--- src/rtl/eth_rx_framer_if.sv ---
// Signal bundle between the MII byte assembler, eth_rx_framer and the MAC receive logic.
interface eth_rx_framer_if;
   // Strobe semantics with no backpressure: byte_d counts only in a cycle with byte_rdy
   // high, out_data/out_sof only with out_valid high, and frame_good/frame_err_*/frame_len
   // only with frame_done high. There is no ready; the sink takes every strobe.
   logic        mii_en;
   logic        byte_rdy;
   logic [7:0]  byte_d;
   logic        out_valid;
   logic [7:0]  out_data;
   logic        out_sof;
   logic        frame_done;
   logic        frame_good;
   logic        frame_err_crc;
   logic        frame_err_len;
   logic [10:0] frame_len;
   logic [1:0]  dbg_state;

   modport master (
      output mii_en, byte_rdy, byte_d,
      input  out_valid, out_data, out_sof, frame_done, frame_good,
             frame_err_crc, frame_err_len, frame_len, dbg_state
   );

   modport slave (
      input  mii_en, byte_rdy, byte_d,
      output out_valid, out_data, out_sof, frame_done, frame_good,
             frame_err_crc, frame_err_len, frame_len, dbg_state
   );
endinterface

--- src/rtl/eth_rx_framer.sv ---
// Ethernet receive framer: strips preamble/SFD, holds back the 4 FCS bytes through a
// delay line, and reports CRC-32 residue and length status at end of frame.
module eth_rx_framer #(
   parameter int MIN_LEN = 64,
   parameter int MAX_LEN = 1518
) (
   input logic           mii_clk,
   input logic           reset,
   eth_rx_framer_if.slave bus
);

   localparam logic [10:0] L_MIN       = 11'(MIN_LEN);
   localparam logic [10:0] L_MAX       = 11'(MAX_LEN);
   localparam logic [10:0] L_SAT       = 11'd2047;
   localparam logic [31:0] CRC_INIT    = 32'hFFFF_FFFF;
   localparam logic [31:0] CRC_RESIDUE = 32'hDEBB_20E3;

   typedef enum logic [1:0] {
      S_IDLE     = 2'd0,
      S_PREAMBLE = 2'd1,
      S_DATA     = 2'd2,
      S_DROP     = 2'd3
   } state_t;

   state_t      r_state;
   state_t      w_state_nxt;
   logic        w_eof;
   logic        w_sfd;
   logic        w_push;
   logic        w_done;
   logic [31:0] w_crc_nxt;
   logic        w_err_crc;
   logic        w_err_len;

   logic [31:0] r_crc;
   logic [10:0] r_len;
   logic [7:0]  r_dly [4];
   logic [2:0]  r_dly_cnt;
   logic        r_sof_pend;
   logic        r_out_valid;
   logic [7:0]  r_out_data;
   logic        r_out_sof;
   logic        r_frame_done;
   logic        r_frame_good;
   logic        r_err_crc;
   logic        r_err_len;
   logic [10:0] r_frame_len;

   // Reflected CRC-32, one byte per call, bit 0 of the byte first.
   function automatic logic [31:0] f_crc_byte(input logic [31:0] c, input logic [7:0] d);
      logic [31:0] x;
      x = c ^ {24'd0, d};
      for (int i = 0; i < 8; i++) begin
         x = x[0] ? ((x >> 1) ^ 32'hEDB8_8320) : (x >> 1);
      end
      return x;
   endfunction

   assign w_crc_nxt = f_crc_byte(r_crc, bus.byte_d);
   assign w_err_crc = (r_crc != CRC_RESIDUE);
   assign w_err_len = (r_len < L_MIN) || (r_len > L_MAX);
   // The assembler may strobe the last byte one cycle after mii_en falls, so the frame
   // only ends once both are low.
   assign w_eof     = !bus.mii_en && !bus.byte_rdy;

   always_ff @(posedge mii_clk) begin
      if (!reset) r_state <= S_IDLE;
      else        r_state <= w_state_nxt;
   end

   always_comb begin
      w_state_nxt = r_state;
      w_sfd       = 1'b0;
      w_push      = 1'b0;
      w_done      = 1'b0;
      case (r_state)
         S_IDLE: begin
            if (bus.byte_rdy) w_state_nxt = (bus.byte_d == 8'h55) ? S_PREAMBLE : S_DROP;
         end
         S_PREAMBLE: begin
            if (bus.byte_rdy) begin
               if (bus.byte_d == 8'hD5) begin
                  w_state_nxt = S_DATA;
                  w_sfd       = 1'b1;
               end else if (bus.byte_d != 8'h55) begin
                  w_state_nxt = S_DROP;
               end
            end else if (w_eof) begin
               w_state_nxt = S_IDLE;
            end
         end
         S_DATA: begin
            if (bus.byte_rdy) begin
               w_push = 1'b1;
            end else if (w_eof) begin
               w_done      = 1'b1;
               w_state_nxt = S_IDLE;
            end
         end
         S_DROP: begin
            if (w_eof) w_state_nxt = S_IDLE;
         end
         default: w_state_nxt = S_IDLE;
      endcase
   end

   always_ff @(posedge mii_clk) begin
      if (!reset) begin
         r_crc        <= CRC_INIT;
         r_len        <= '0;
         r_dly_cnt    <= '0;
         r_sof_pend   <= 1'b0;
         r_out_valid  <= 1'b0;
         r_out_data   <= '0;
         r_out_sof    <= 1'b0;
         r_frame_done <= 1'b0;
         r_frame_good <= 1'b0;
         r_err_crc    <= 1'b0;
         r_err_len    <= 1'b0;
         r_frame_len  <= '0;
         for (int i = 0; i < 4; i++) r_dly[i] <= '0;
      end else begin
         r_out_valid  <= 1'b0;
         r_out_sof    <= 1'b0;
         r_frame_done <= 1'b0;
         if (w_sfd) begin
            r_crc      <= CRC_INIT;
            r_len      <= '0;
            r_dly_cnt  <= '0;
            r_sof_pend <= 1'b1;
         end
         if (w_push) begin
            r_crc    <= w_crc_nxt;
            if (r_len != L_SAT) r_len <= r_len + 11'd1;
            r_dly[0] <= bus.byte_d;
            r_dly[1] <= r_dly[0];
            r_dly[2] <= r_dly[1];
            r_dly[3] <= r_dly[2];
            // A full line means the oldest byte can no longer be part of the FCS.
            if (r_dly_cnt == 3'd4) begin
               r_out_valid <= 1'b1;
               r_out_data  <= r_dly[3];
               r_out_sof   <= r_sof_pend;
               r_sof_pend  <= 1'b0;
            end else begin
               r_dly_cnt <= r_dly_cnt + 3'd1;
            end
         end
         if (w_done) begin
            r_frame_done <= 1'b1;
            r_err_crc    <= w_err_crc;
            r_err_len    <= w_err_len;
            r_frame_good <= !w_err_crc && !w_err_len;
            r_frame_len  <= r_len;
         end
      end
   end

   assign bus.out_valid     = r_out_valid;
   assign bus.out_data      = r_out_data;
   assign bus.out_sof       = r_out_sof;
   assign bus.frame_done    = r_frame_done;
   assign bus.frame_good    = r_frame_good;
   assign bus.frame_err_crc = r_err_crc;
   assign bus.frame_err_len = r_err_len;
   assign bus.frame_len     = r_frame_len;
   assign bus.dbg_state     = r_state;

endmodule

--- src/flat_wrapper.sv ---
// flat-port wrapper written by rule: the top's interface ports become plain ports
module eth_rx_framer_flat 
#(
   parameter int MIN_LEN = 64,
   parameter int MAX_LEN = 1518
)
  (mii_clk, reset, bus_mii_en, bus_byte_rdy, bus_byte_d, bus_out_valid, bus_out_data, bus_out_sof, bus_frame_done, bus_frame_good, bus_frame_err_crc, bus_frame_err_len, bus_frame_len, bus_dbg_state);
  eth_rx_framer_if bus_i ();
  input logic mii_clk;
  input logic reset;
  input wire logic [$bits(bus_i.mii_en)-1:0] bus_mii_en;
  input wire logic [$bits(bus_i.byte_rdy)-1:0] bus_byte_rdy;
  input wire logic [$bits(bus_i.byte_d)-1:0] bus_byte_d;
  output wire logic [$bits(bus_i.out_valid)-1:0] bus_out_valid;
  output wire logic [$bits(bus_i.out_data)-1:0] bus_out_data;
  output wire logic [$bits(bus_i.out_sof)-1:0] bus_out_sof;
  output wire logic [$bits(bus_i.frame_done)-1:0] bus_frame_done;
  output wire logic [$bits(bus_i.frame_good)-1:0] bus_frame_good;
  output wire logic [$bits(bus_i.frame_err_crc)-1:0] bus_frame_err_crc;
  output wire logic [$bits(bus_i.frame_err_len)-1:0] bus_frame_err_len;
  output wire logic [$bits(bus_i.frame_len)-1:0] bus_frame_len;
  output wire logic [$bits(bus_i.dbg_state)-1:0] bus_dbg_state;
  assign bus_i.mii_en = bus_mii_en;
  assign bus_i.byte_rdy = bus_byte_rdy;
  assign bus_i.byte_d = bus_byte_d;
  assign bus_out_valid = bus_i.out_valid;
  assign bus_out_data = bus_i.out_data;
  assign bus_out_sof = bus_i.out_sof;
  assign bus_frame_done = bus_i.frame_done;
  assign bus_frame_good = bus_i.frame_good;
  assign bus_frame_err_crc = bus_i.frame_err_crc;
  assign bus_frame_err_len = bus_i.frame_err_len;
  assign bus_frame_len = bus_i.frame_len;
  assign bus_dbg_state = bus_i.dbg_state;
  eth_rx_framer #(.MIN_LEN(MIN_LEN), .MAX_LEN(MAX_LEN)) u_core (.mii_clk(mii_clk), .reset(reset), .bus(bus_i));
endmodule
--- config.mk ---
export PLATFORM = asap7
export DESIGN_NAME = eth_rx_framer_flat
export DESIGN_NICKNAME = d
export VERILOG_FILES = /design/src/rtl/eth_rx_framer_if.sv /design/src/rtl/eth_rx_framer.sv /design/src/flat_wrapper.sv
export SDC_FILE = /design/constraint.sdc
export NUM_CORES = 1
export LEC_CHECK = 0
export BUFFER_PORTS_ARGS = -buffer_cell BUFx2_ASAP7_75t_R
export CORE_ASPECT_RATIO = 1.4
export CORE_MARGIN = 1
export CORE_UTILIZATION = 28
export CORNER = WC
export CTS_CLUSTER_DIAMETER = 20
export DETAILED_ROUTE_END_ITERATION = 12
export PLACE_DENSITY = 0.43
export SYNTH_ARGS = -nofsm -noshare
export SYNTH_HDL_FRONTEND = slang
export SYNTH_SLANG_ARGS = --single-unit
--- constraint.sdc ---
# times in ps, capacitances in fF
create_clock -name mii_clk -period 411 [get_ports mii_clk]
set_input_delay 61.65 -clock mii_clk [delete_from_list [all_inputs] [get_ports mii_clk]]
set_output_delay 61.65 -clock mii_clk [all_outputs]
set_load 2 [all_outputs]
==> results.py, run 1 <==
metrics = {
    "place": {
        "io_buffers": 38,
        "dp.cells": 744,
        "place_congestion": 0.535,
        "dpl_cell_area_sq_um": 84.1,
        "dp_hpwl_microns": 1090,
        "dp_slack_ps": -26.4,
    },
    "routing": {
        "routed_wl_microns": 1500,
        "m2_length_microns": 591,
        "drc": 0,
        "vias": 4701,
        "viasPerCell": 6.07,
        "wl_m4_microns": 67,
        "wl_m3_microns": 789,
        "routedWlPerCell_microns": 1.93,
        "drt_first_pass_iters": 4,
        "drt-initial-drc-count": 82,
        "ant_nets": 0,
    },
    "clock_tree": {
        "clock_sinks": 106,
        "clkLatencyLatePin_ps": 104,
        "cts_buffer_depth": 2,
        "clk_pin_slew_ps": 51,
        "root_buffer": "BUFx4",
        "cts_tree": "built",
        "ctsHtreeMaxLevel": 3,
        "cts_buffers": 9,
    },
    "timing": {
        "skew_ps": 9.51,
        "max_freq_ghz": 2.26,
        "hold_violations": 0,
        "slew_headroom": 0.598,
        "worst_pin_slew_ps": 129,
        "fin_ws_ps": -30.8,
        "hold_ws_ps": 9.95,
        "min_period_ps": 442,
        "fin_crit_sh": 1.08,
        "grt_setup_unrepaired": "yes",
        "slew_viol_final": 0,
        "setup_violations": 7,
    },
    "worst_setup_path": {
        "ff2ff_setup_slack_ps": -31,
        "critPathSlowestCell": "DFFHQNx1",
        "critPathLaunch": "u_core.r_crc[1]",
        "end_kind": "flop",
        "timing.rr.end": "u_core.r_crc[20]",
        "critPathKind": "reg -> reg",
        "rr_worst_depth": 6,
        "required_ps": 492,
        "cp.depth": 6,
        "path_max_fanout": 4,
        "cp_data_arrival_time_ps": 523,
        "cpLargestDelayFamily": "XOR/XNOR gates",
        "path_buf_inv": 0,
        "critical_path.cell_chain": "XNOR2x2, XOR2x2, XNOR2x1, XNOR2x1, XNOR2x2, AOI22x1",
        "slowest_delay_ps": 92,
        "crit_path_start_kind": "flop",
        "r2r_start": "u_core.r_crc[1]",
        "worstSetupEndpoint": "u_core.r_crc[20]",
    },
    "final_layout": {
        "num_antenna_cells": 0,
        "fillCellCount": 1275,
        "post-route-cell-area_sq_um": 88.7,
        "seqCellArea_sq_um": 30.9,
        "area_growth_pct": 14.9,
        "multi_input_comb_area_sq_um": 37.3,
        "nets": 638,
        "final_cells": 775,
        "drive_above_1_share": 0.448,
    },
    "synth": {
        "synthTopCellsByArea": "DFFHQNx1 40%, XNOR2x2 11%, OA211x2 6.8%, BUFx2 6.1%, NAND2x1 6.0%",
        "netlist_area_sq_um": 77.2,
        "yosys.area.top_type_share": 0.400,
        "synth_cell_types": 38,
        "yosysWarnings": 1,
        "ys_seq_area_frac": 0.400,
        "syn-mean-instance-area_sq_um": 0.136,
        "syn-num-nets": 578,
        "syn-instance-count": 566,
        "synth_largest_area_cell": "DFFHQNx1",
        "synth_seq_cells": 106,
    },
    "global_routing": {
        "grt_max_degree": 61,
        "gr-total-overflow": 0,
        "grt_pass1_vias": 4374,
        "grt_pass1_wl_microns": 2280,
        "track_usage": 0.0525,
    },
    "outcome": {
        "status": "complete, but fails checks",
        "violations": "negative setup slack",
    },
    "die": {
        "core_sq_um": 272,
        "io_pins": 39,
        "dieHeight_microns": 21.6,
        "die-area_sq_um": 347,
        "start_util": 0.284,
        "die_w_microns": 16.0,
        "rows": 72,
    },
    "power_and_ir_drop": {
        "peakVddDrop_uv": 1450,
        "powerDensity_mw_per_mm2": 6730,
        "p_leak_nw": 1080,
    },
    "run": {
        "drv_cap": 0,
    },
    "hold_path": {
        "hp-start": "bus_byte_d[4]",
        "min_path_type": "in -> reg",
    },
}
## routing by layer
metal	track usage	vias up	part of all wire
M7	0	-	0
M6	0	0	0
M1	-	1938	-
M4	0.0131	43	0.045
M2	0.109	2562	0.39
M5	0.0191	0	0.033
M3	0.113	158	0.53
## final cells by class
type,count,area share
multi-input combinational,308,0.420
sequential,106,0.349
timing repair buffer,125,0.118
tap,144,0.0473
inverter,76,0.0376
clock inverter,6,0.0174
clock buffer,10,0.0112
## what timing repair did
action,in CTS,in global routing
setup buffers,5,7
gates resized for setup,6,16
setup endpoints to repair,38,48
endpoints found under the hold margin,0,1
hold buffers,0,1
pin swaps,8,33
cloned,1,3
## synthesized netlist by cell type
cell type	number
AO21x1	19
AND3x1	8
NOR3x1	1
NAND3x1	1
AND5x1	2
AOI21x1	3
AND2x2	4
NAND2x2	1
XOR2x2	12
AO22x1	5
BUFx4f	1
OA211x2	45
BUFx3	8
NOR2x2	1
NAND2x1	53
XNOR2x2	52
OR3x1	8
OR3x2	1
OA21x2	10
XOR2x1	1
XNOR2x1	7
AND3x2	2
OR5x2	1
OAI21x1	4
NOR2x1	7
AO32x1	5
OR2x2	4
BUFx6f	4
OR5x1	1
INVx1	76
DFFHQNx1	106
OR4x1	9
OR4x2	1
AND4x1	4
OAI22x1	8
OR2x6	1
BUFx2	65
AOI22x1	25
## sequential cells by signal, indices dropped and copies added, names as in the netlist
signal                    count
u_core.bus.out_valid          1
u_core.bus.frame_err_len      1
u_core.bus.frame_done         1
u_core.bus.dbg_state          2
u_core.bus.frame_len         11
u_core.r_crc                 32
u_core.bus.out_sof            1
u_core.r_len                 11
u_core.bus.out_data           8
u_core.r_dly_cnt              3
u_core.r_dly                 32
u_core.r_sof_pend             1
u_core.bus.frame_err_crc      1
u_core.bus.frame_good         1
## placed cells by master (no fill, tap or decap), types with 2 or more instances in the layout
cell type,netlist,layout
AND2x2,4,3
AND3x1,8,7
AND3x2,2,2
AND4x1,4,2
AND4x2,0,3
AND5x1,2,2
AO21x1,19,19
AO22x1,5,4
AO32x1,5,5
AOI21x1,3,3
AOI22x1,25,25
BUFx2,65,102
BUFx3,8,11
BUFx4,0,10
BUFx5,0,2
BUFx6f,4,7
CKINVDCx6p67,0,3
DFFHQNx1,106,106
INVx1,76,75
NAND2x1,53,53
NOR2x1,7,7
OA211x2,45,45
OA21x2,10,10
OAI21x1,4,4
OAI22x1,8,8
OR2x2,4,4
OR3x1,8,8
OR4x1,9,9
XNOR2x1,7,7
XNOR2x2,52,52
XOR2x2,12,12
## worst reg2reg max path, delay by kind of cell (launching register included)
family	cells	stage delay [ps]
flops	1	92
compound gates	1	21
xor+xnor	5	307
## worst min-delay path by stage
stage,depth (start not counted),endpoint
floorplan,1,u_core.r_crc[18]
global placement,1,u_core.bus.out_data[7]
detailed placement,1,u_core.bus.out_data[7]
CTS,2,u_core.r_dly[0][2]
global route,2,u_core.r_dly[0][4]
finish,2,u_core.r_dly[0][4]
## power breakdown
| group | internal (mW) | switching, mW | leakage, nW | total [mW] |
|---|---|---|---|---|
| Combinational | 0.111 | 0.0790 | 751 | 0.190 |
| Clock | 0.0426 | 0.0913 | 27.6 | 0.134 |
| Sequential | 0.261 | 0.0112 | 299 | 0.273 |
## per-stage QoR
stage	utilization	power, mW	TNS, ps
global placement	0.309	0.469	-239
finish	0.326	0.597	-118
CTS	0.321	0.598	-130
floorplan	-	0.437	-388
detailed placement	0.309	0.469	-228
global route	0.326	0.616	-345
## kinds of logic after synthesis
logic type | count (synthesis) | synth area share
simple gates | 110 | 0.134
xor+xnor | 72 | 0.151
buf+inv | 154 | 0.123
compound gates | 124 | 0.192
flops | 106 | 0.400
Note: power is estimated with default switching activity, not from simulation.
==> inputs of run 2 (changes only) <==
--- a/config.mk
+++ b/config.mk
@@ -6,13 +6,17 @@
 export NUM_CORES = 1
 export LEC_CHECK = 0
 export BUFFER_PORTS_ARGS = -buffer_cell BUFx2_ASAP7_75t_R
+export CELL_PAD_IN_SITES_DETAIL_PLACEMENT = 1
+export CELL_PAD_IN_SITES_GLOBAL_PLACEMENT = 1
 export CORE_ASPECT_RATIO = 1.4
 export CORE_MARGIN = 1
 export CORE_UTILIZATION = 28
 export CORNER = WC
 export CTS_CLUSTER_DIAMETER = 20
 export DETAILED_ROUTE_END_ITERATION = 12
-export PLACE_DENSITY = 0.43
+export MAX_ROUTING_LAYER = M5
+export PLACE_DENSITY = 0.5
+export REMOVE_ABC_BUFFERS = 1
 export SYNTH_ARGS = -nofsm -noshare
 export SYNTH_HDL_FRONTEND = slang
 export SYNTH_SLANG_ARGS = --single-unit
==> run 2 against run 1 <==
  * The flow still finishes with violations (negative setup slack)
  * Clock skew decreased by 0.70 ps
  * Sequential cell count stayed put
  * Wire length rose by 3.9%
  * Sequential share of layout area rose by 0.55 points
  * Non-clock buffer count is 4 lower
  * Combinational power barely moved
  * Hold slack got worse by 1.9 ps
  * Sequential power about the same
  * Fmax increased by 2.0%
  * Critical path depth is the same
  * Critical endpoint unchanged
  * Largest cell class unchanged
==> results.py, run 2 (synthesis gave the netlist of run 1 again) <==
metrics = {
    "outcome": {
        "status": "complete, but fails checks",
        "violations": "negative setup slack",
    },
    "timing": {
        "hold_violations": 0,
        "grt_setup_unrepaired": "yes",
        "setup_violations": 15,
        "min_period_ps": 433,
        "worst_pin_slew_ps": 164,
        "fin_ws_ps": -22.1,
        "skew_ps": 8.81,
        "fin_crit_sh": 1.05,
        "setup_tns_ps": -118,
        "slew_headroom": 0.488,
        "hold_ws_ps": 8.00,
        "max_freq_ghz": 2.31,
        "slew_viol_final": 0,
    },
    "routing": {
        "drt-initial-drc-count": 117,
        "vias": 4734,
        "ant_nets": 0,
        "drc": 0,
        "viasPerCell": 6.16,
        "drt_first_pass_iters": 4,
        "routedWlPerCell_microns": 2.03,
        "routed_wl_microns": 1560,
    },
    "final_layout": {
        "drive_above_1_share": 0.438,
        "nets": 632,
        "mostFrequentLayoutCells": "106 x DFFHQNx1, 101 x BUFx2, 76 x INVx1, 53 x NAND2x1, 52 x XNOR2x2",
        "num_antenna_cells": 0,
        "fillCellCount": 1464,
        "final_common_cell": "DFFHQNx1",
        "final_cells": 768,
        "post-route-util": 0.321,
        "post-route-cell-area_sq_um": 87.3,
        "area_growth_pct": 13.1,
        "largestRegisters": "u_core.r_crc x32, u_core.r_dly x32",
    },
    "run": {
        "drv_cap": 0,
    },
    "place": {
        "dp_slack_ps": -29.4,
        "place_congestion": 0.552,
        "dpl_cell_area_sq_um": 84.0,
        "dp_hpwl_microns": 1180,
        "dp.cells": 746,
        "io_buffers": 38,
    },
    "power_and_ir_drop": {
        "power_mw": 0.612,
        "peakVddDrop_uv": 1460,
        "p_leak_nw": 1060,
        "powerDensity_mw_per_mm2": 7010,
    },
    "clock_tree": {
        "clkLatencyLatePin_ps": 102,
        "clock_sinks": 106,
        "cts_tree": "built",
        "clk_pin_slew_ps": 47,
        "cts_buffers": 9,
        "ctsHtreeMaxLevel": 3,
        "cts_buffer_depth": 2,
        "root_buffer": "BUFx4",
    },
    "hold_path": {
        "whs_path_depth": 3,
        "min_path_type": "in -> reg",
    },
    "die": {
        "rows": 72,
        "core_sq_um": 272,
        "start_util": 0.284,
        "die-area_sq_um": 347,
        "dieHeight_microns": 21.6,
        "die_w_microns": 16.0,
        "io_pins": 39,
    },
    "worst_setup_path": {
        "rr_worst_depth": 6,
        "required_ps": 491,
        "cp_data_arrival_time_ps": 513,
        "path_max_fanout": 4,
        "critPathKind": "reg -> reg",
        "end_kind": "flop",
        "crit_path_start_kind": "flop",
    },
    "global_routing": {
        "track_usage": 0.0746,
        "grt_pass1_vias": 4656,
        "grt_pass1_wl_microns": 2470,
        "grt_max_degree": 28,
        "gr-total-overflow": 0,
    },
}
-- run 2: cell count changes in the layout (fill, tap and decap cells not counted), moves of 2 or more --
cell / delta
CKINVDCx6p67: -3
BUFx5: -2
AND4x2: -3
AND4x1: +2
BUFx4f: +3
-- run 2: final timing paths --
path                       from  slack [ps]                        to
max             u_core.r_crc[1]         -22          u_core.r_crc[20]
min                       reset           8  u_core.bus.frame_err_crc
max reg2reg     u_core.r_crc[1]         -22          u_core.r_crc[20]
min reg2reg  u_core.r_dly[3][2]          76    u_core.bus.out_data[2]
-- run 2: timing repair --
item	4_1_cts	5_1_grt
setup buffers	5	2
gates cloned	0	0
pin swaps	12	10
hold buffers	0	0
setup endpoints to repair	16	47
gates resized for setup	12	5
-- run 2: routing by layer --
metal / GRT usage / up-vias / wire length (microns)
M6: - / 0 / 0
M4: 0.0119 / 38 / 45
M2: 0.116 / 2685 / 623
M1: - / 1919 / -
M7: - / - / 0
M3: 0.127 / 92 / 840
M5: 0.0217 / 0 / 48
-- run 2: worst max-delay path, stage by stage, from the launching register on --
cell	delay [ps]
DFFHQNx1	91
XNOR2x2	65
XOR2x2	65
XNOR2x1	52
XNOR2x1	54
XNOR2x2	63
AOI22x1	21
-- run 2: cell type report --
class                           instances  area, sq um  share of cell area
Tap cell                              144         4.20              0.0481
Multi-Input combinational cell        306         36.9               0.423
Inverter                               76         3.32              0.0381
Timing Repair Buffer                  121         9.58               0.110
Sequential cell                       106         30.9               0.354
Clock inverter                          3        0.714             0.00818
Clock buffer                           12         1.68              0.0192
-- run 2: report_power, final --
group / internal (mW) / switching (mW)
logic: 0.110 / 0.0798
registers: 0.261 / 0.0114
clock network: 0.0655 / 0.0837
total: 0.436 / 0.175
==> inputs of run 3 (changes only) <==
--- a/config.mk
+++ b/config.mk
@@ -10,12 +10,12 @@
 export CELL_PAD_IN_SITES_GLOBAL_PLACEMENT = 1
 export CORE_ASPECT_RATIO = 1.4
 export CORE_MARGIN = 1
-export CORE_UTILIZATION = 28
+export CORE_UTILIZATION = 44
 export CORNER = WC
 export CTS_CLUSTER_DIAMETER = 20
 export DETAILED_ROUTE_END_ITERATION = 12
 export MAX_ROUTING_LAYER = M5
-export PLACE_DENSITY = 0.5
+export PLACE_DENSITY = 0.73
 export REMOVE_ABC_BUFFERS = 1
 export SYNTH_ARGS = -nofsm -noshare
 export SYNTH_HDL_FRONTEND = slang
==> run 3 against run 2 <==
  * The run still ends with negative setup slack unresolved
  * Global-route usage grew 2.7 points
  * Fmax decreased by 1.8%
  * Core utilization grew 20 points
  * Final cell count down 2.5%
  * Combinational power is essentially flat
  * Sequential share of layout area is 0.51 points lower
  * Highest routed layer unchanged
==> results.py, run 3 (synthesis gave the netlist of run 1 again) <==
metrics = {
    "outcome": {
        "status": "complete, but fails checks",
        "violations": "negative setup slack",
    },
    "routing": {
        "viasPerCell": 6.46,
        "wl_m4_microns": 59,
        "drc": 0,
        "m2_length_microns": 561,
        "routedWlPerCell_microns": 2.01,
        "vias": 4838,
        "routed_wl_microns": 1500,
        "ant_nets": 0,
        "drt_first_pass_iters": 4,
        "top_layer_used": "M5",
        "drt-initial-drc-count": 90,
        "wl_m3_microns": 833,
    },
    "timing": {
        "max_freq_ghz": 2.27,
        "slew_viol_final": 0,
        "fin_crit_sh": 1.07,
        "setup_violations": 14,
        "min_period_ps": 441,
        "setup_tns_ps": -186,
        "grt_setup_unrepaired": "yes",
        "skew_ps": 10.3,
        "fin_ws_ps": -30.1,
        "slew_headroom": 0.422,
        "hold_violations": 0,
        "worst_pin_slew_ps": 185,
        "hold_ws_ps": 8.89,
    },
    "worst_setup_path": {
        "path_max_fanout": 3,
        "cp_data_arrival_time_ps": 519,
        "critPathLaunch": "u_core.r_crc[1]",
        "required_ps": 489,
        "crit_path_start_kind": "flop",
        "end_kind": "flop",
        "critPathKind": "reg -> reg",
        "r2r_start": "u_core.r_crc[1]",
    },
    "clock_tree": {
        "cts_tree": "built",
        "clkLatencyLatePin_ps": 104,
        "cts_buffers": 9,
        "cts_hold_buffers": 0,
        "root_buffer": "BUFx4",
        "cts_buffer_depth": 2,
        "clock_sinks": 106,
        "clk_pin_slew_ps": 58,
        "ctsHtreeMaxLevel": 3,
    },
    "final_layout": {
        "fillCellCount": 1149,
        "final_common_cell": "DFFHQNx1",
        "drive_above_1_share": 0.452,
        "largestRegisters": "u_core.r_crc x32, u_core.r_dly x32",
        "final_cells": 749,
        "mostFrequentLayoutCells": "106 x DFFHQNx1, 100 x BUFx2, 76 x INVx1, 53 x NAND2x1, 52 x XNOR2x2",
        "num_antenna_cells": 0,
        "area_growth_pct": 14.8,
        "nets": 642,
    },
    "place": {
        "io_buffers": 38,
        "dp.cells": 715,
        "place_congestion": 0.572,
        "dp_hpwl_microns": 1090,
    },
    "hold_path": {
        "hp-start": "bus_byte_d[4]",
        "min_path_type": "in -> reg",
    },
    "global_routing": {
        "grt_pass1_vias": 4786,
        "grt_pass1_wl_microns": 2350,
        "grt_max_degree": 44,
        "track_usage": 0.101,
        "gr-total-overflow": 0,
    },
    "die": {
        "start_util": 0.451,
        "rows": 57,
        "die-area_sq_um": 233,
        "die_w_microns": 13.2,
        "core_sq_um": 171,
        "io_pins": 39,
        "dieHeight_microns": 17.7,
    },
    "power_and_ir_drop": {
        "powerDensity_mw_per_mm2": 6920,
        "peakVddDrop_uv": 3290,
        "p_leak_nw": 1090,
    },
    "run": {
        "drv_cap": 0,
    },
}
run 3: critical path, stage by stage, from the launching register on:
cell      delay, ps
DFFHQNx1         94
XNOR2x2          65
BUFx3            33
XOR2x2           44
XOR2x2           53
XNOR2x1          41
XNOR2x2          64
AOI22x1          21
run 3: layer usage:
layer | GRT usage | vias to the layer above
M1 | - | 1941
M2 | 0.159 | 2699
M3 | 0.175 | 158
M4 | 0.0135 | 40
M5 | 0.0270 | 0
M6 | - | 0
M7 | - | -
run 3: metrics by stage:
stage | instance area [sq um] | total power [mW] | utilization | setup slack, ps
final | 88.6 | 0.613 | 0.518 | -30.1
after global routing | 88.6 | 0.632 | 0.518 | -37.3
after CTS | 86.7 | 0.611 | 0.507 | -27.7
after detailed placement | 83.0 | 0.468 | 0.485 | -23.4
after global placement | 83.0 | 0.465 | 0.485 | -18.3
after floorplan | 71.1 | 0.427 | - | -421
run 3: final cells by class:
class	instances	area (sq um)	share of cell area
inverters	76	3.32	0.0375
clock inverters	7	2.01	0.0227
multi-input cells	307	37.2	0.420
clock buffers	9	0.919	0.0104
flip-flops and latches	106	30.9	0.349
repair buffers	130	10.9	0.123
well taps	114	3.32	0.0375
run 3: repair_timing:
| item | in CTS | in global routing |
|---|---|---|
| setup endpoints to repair | 36 | 51 |
| setup buffers | 7 | 12 |
| cloned | 1 | 2 |
| pin swaps | 17 | 15 |
| gates resized for setup | 14 | 27 |
run 3: power breakdown:
part	internal (mW)	switching, mW	leakage, nW
registers	0.261	0.0117	299
clock network	0.0465	0.100	34.7
logic	0.112	0.0802	758
run 3: final timing paths:
path | to | slack, ps | depth (start not counted)
worst min register to register | u_core.bus.out_data[1] | 75 | 1
worst max register to register | u_core.r_crc[20] | -30 | 7
worst max-delay path | u_core.r_crc[20] | -30 | 7
worst min-delay path | u_core.r_dly[0][4] | 9 | 2
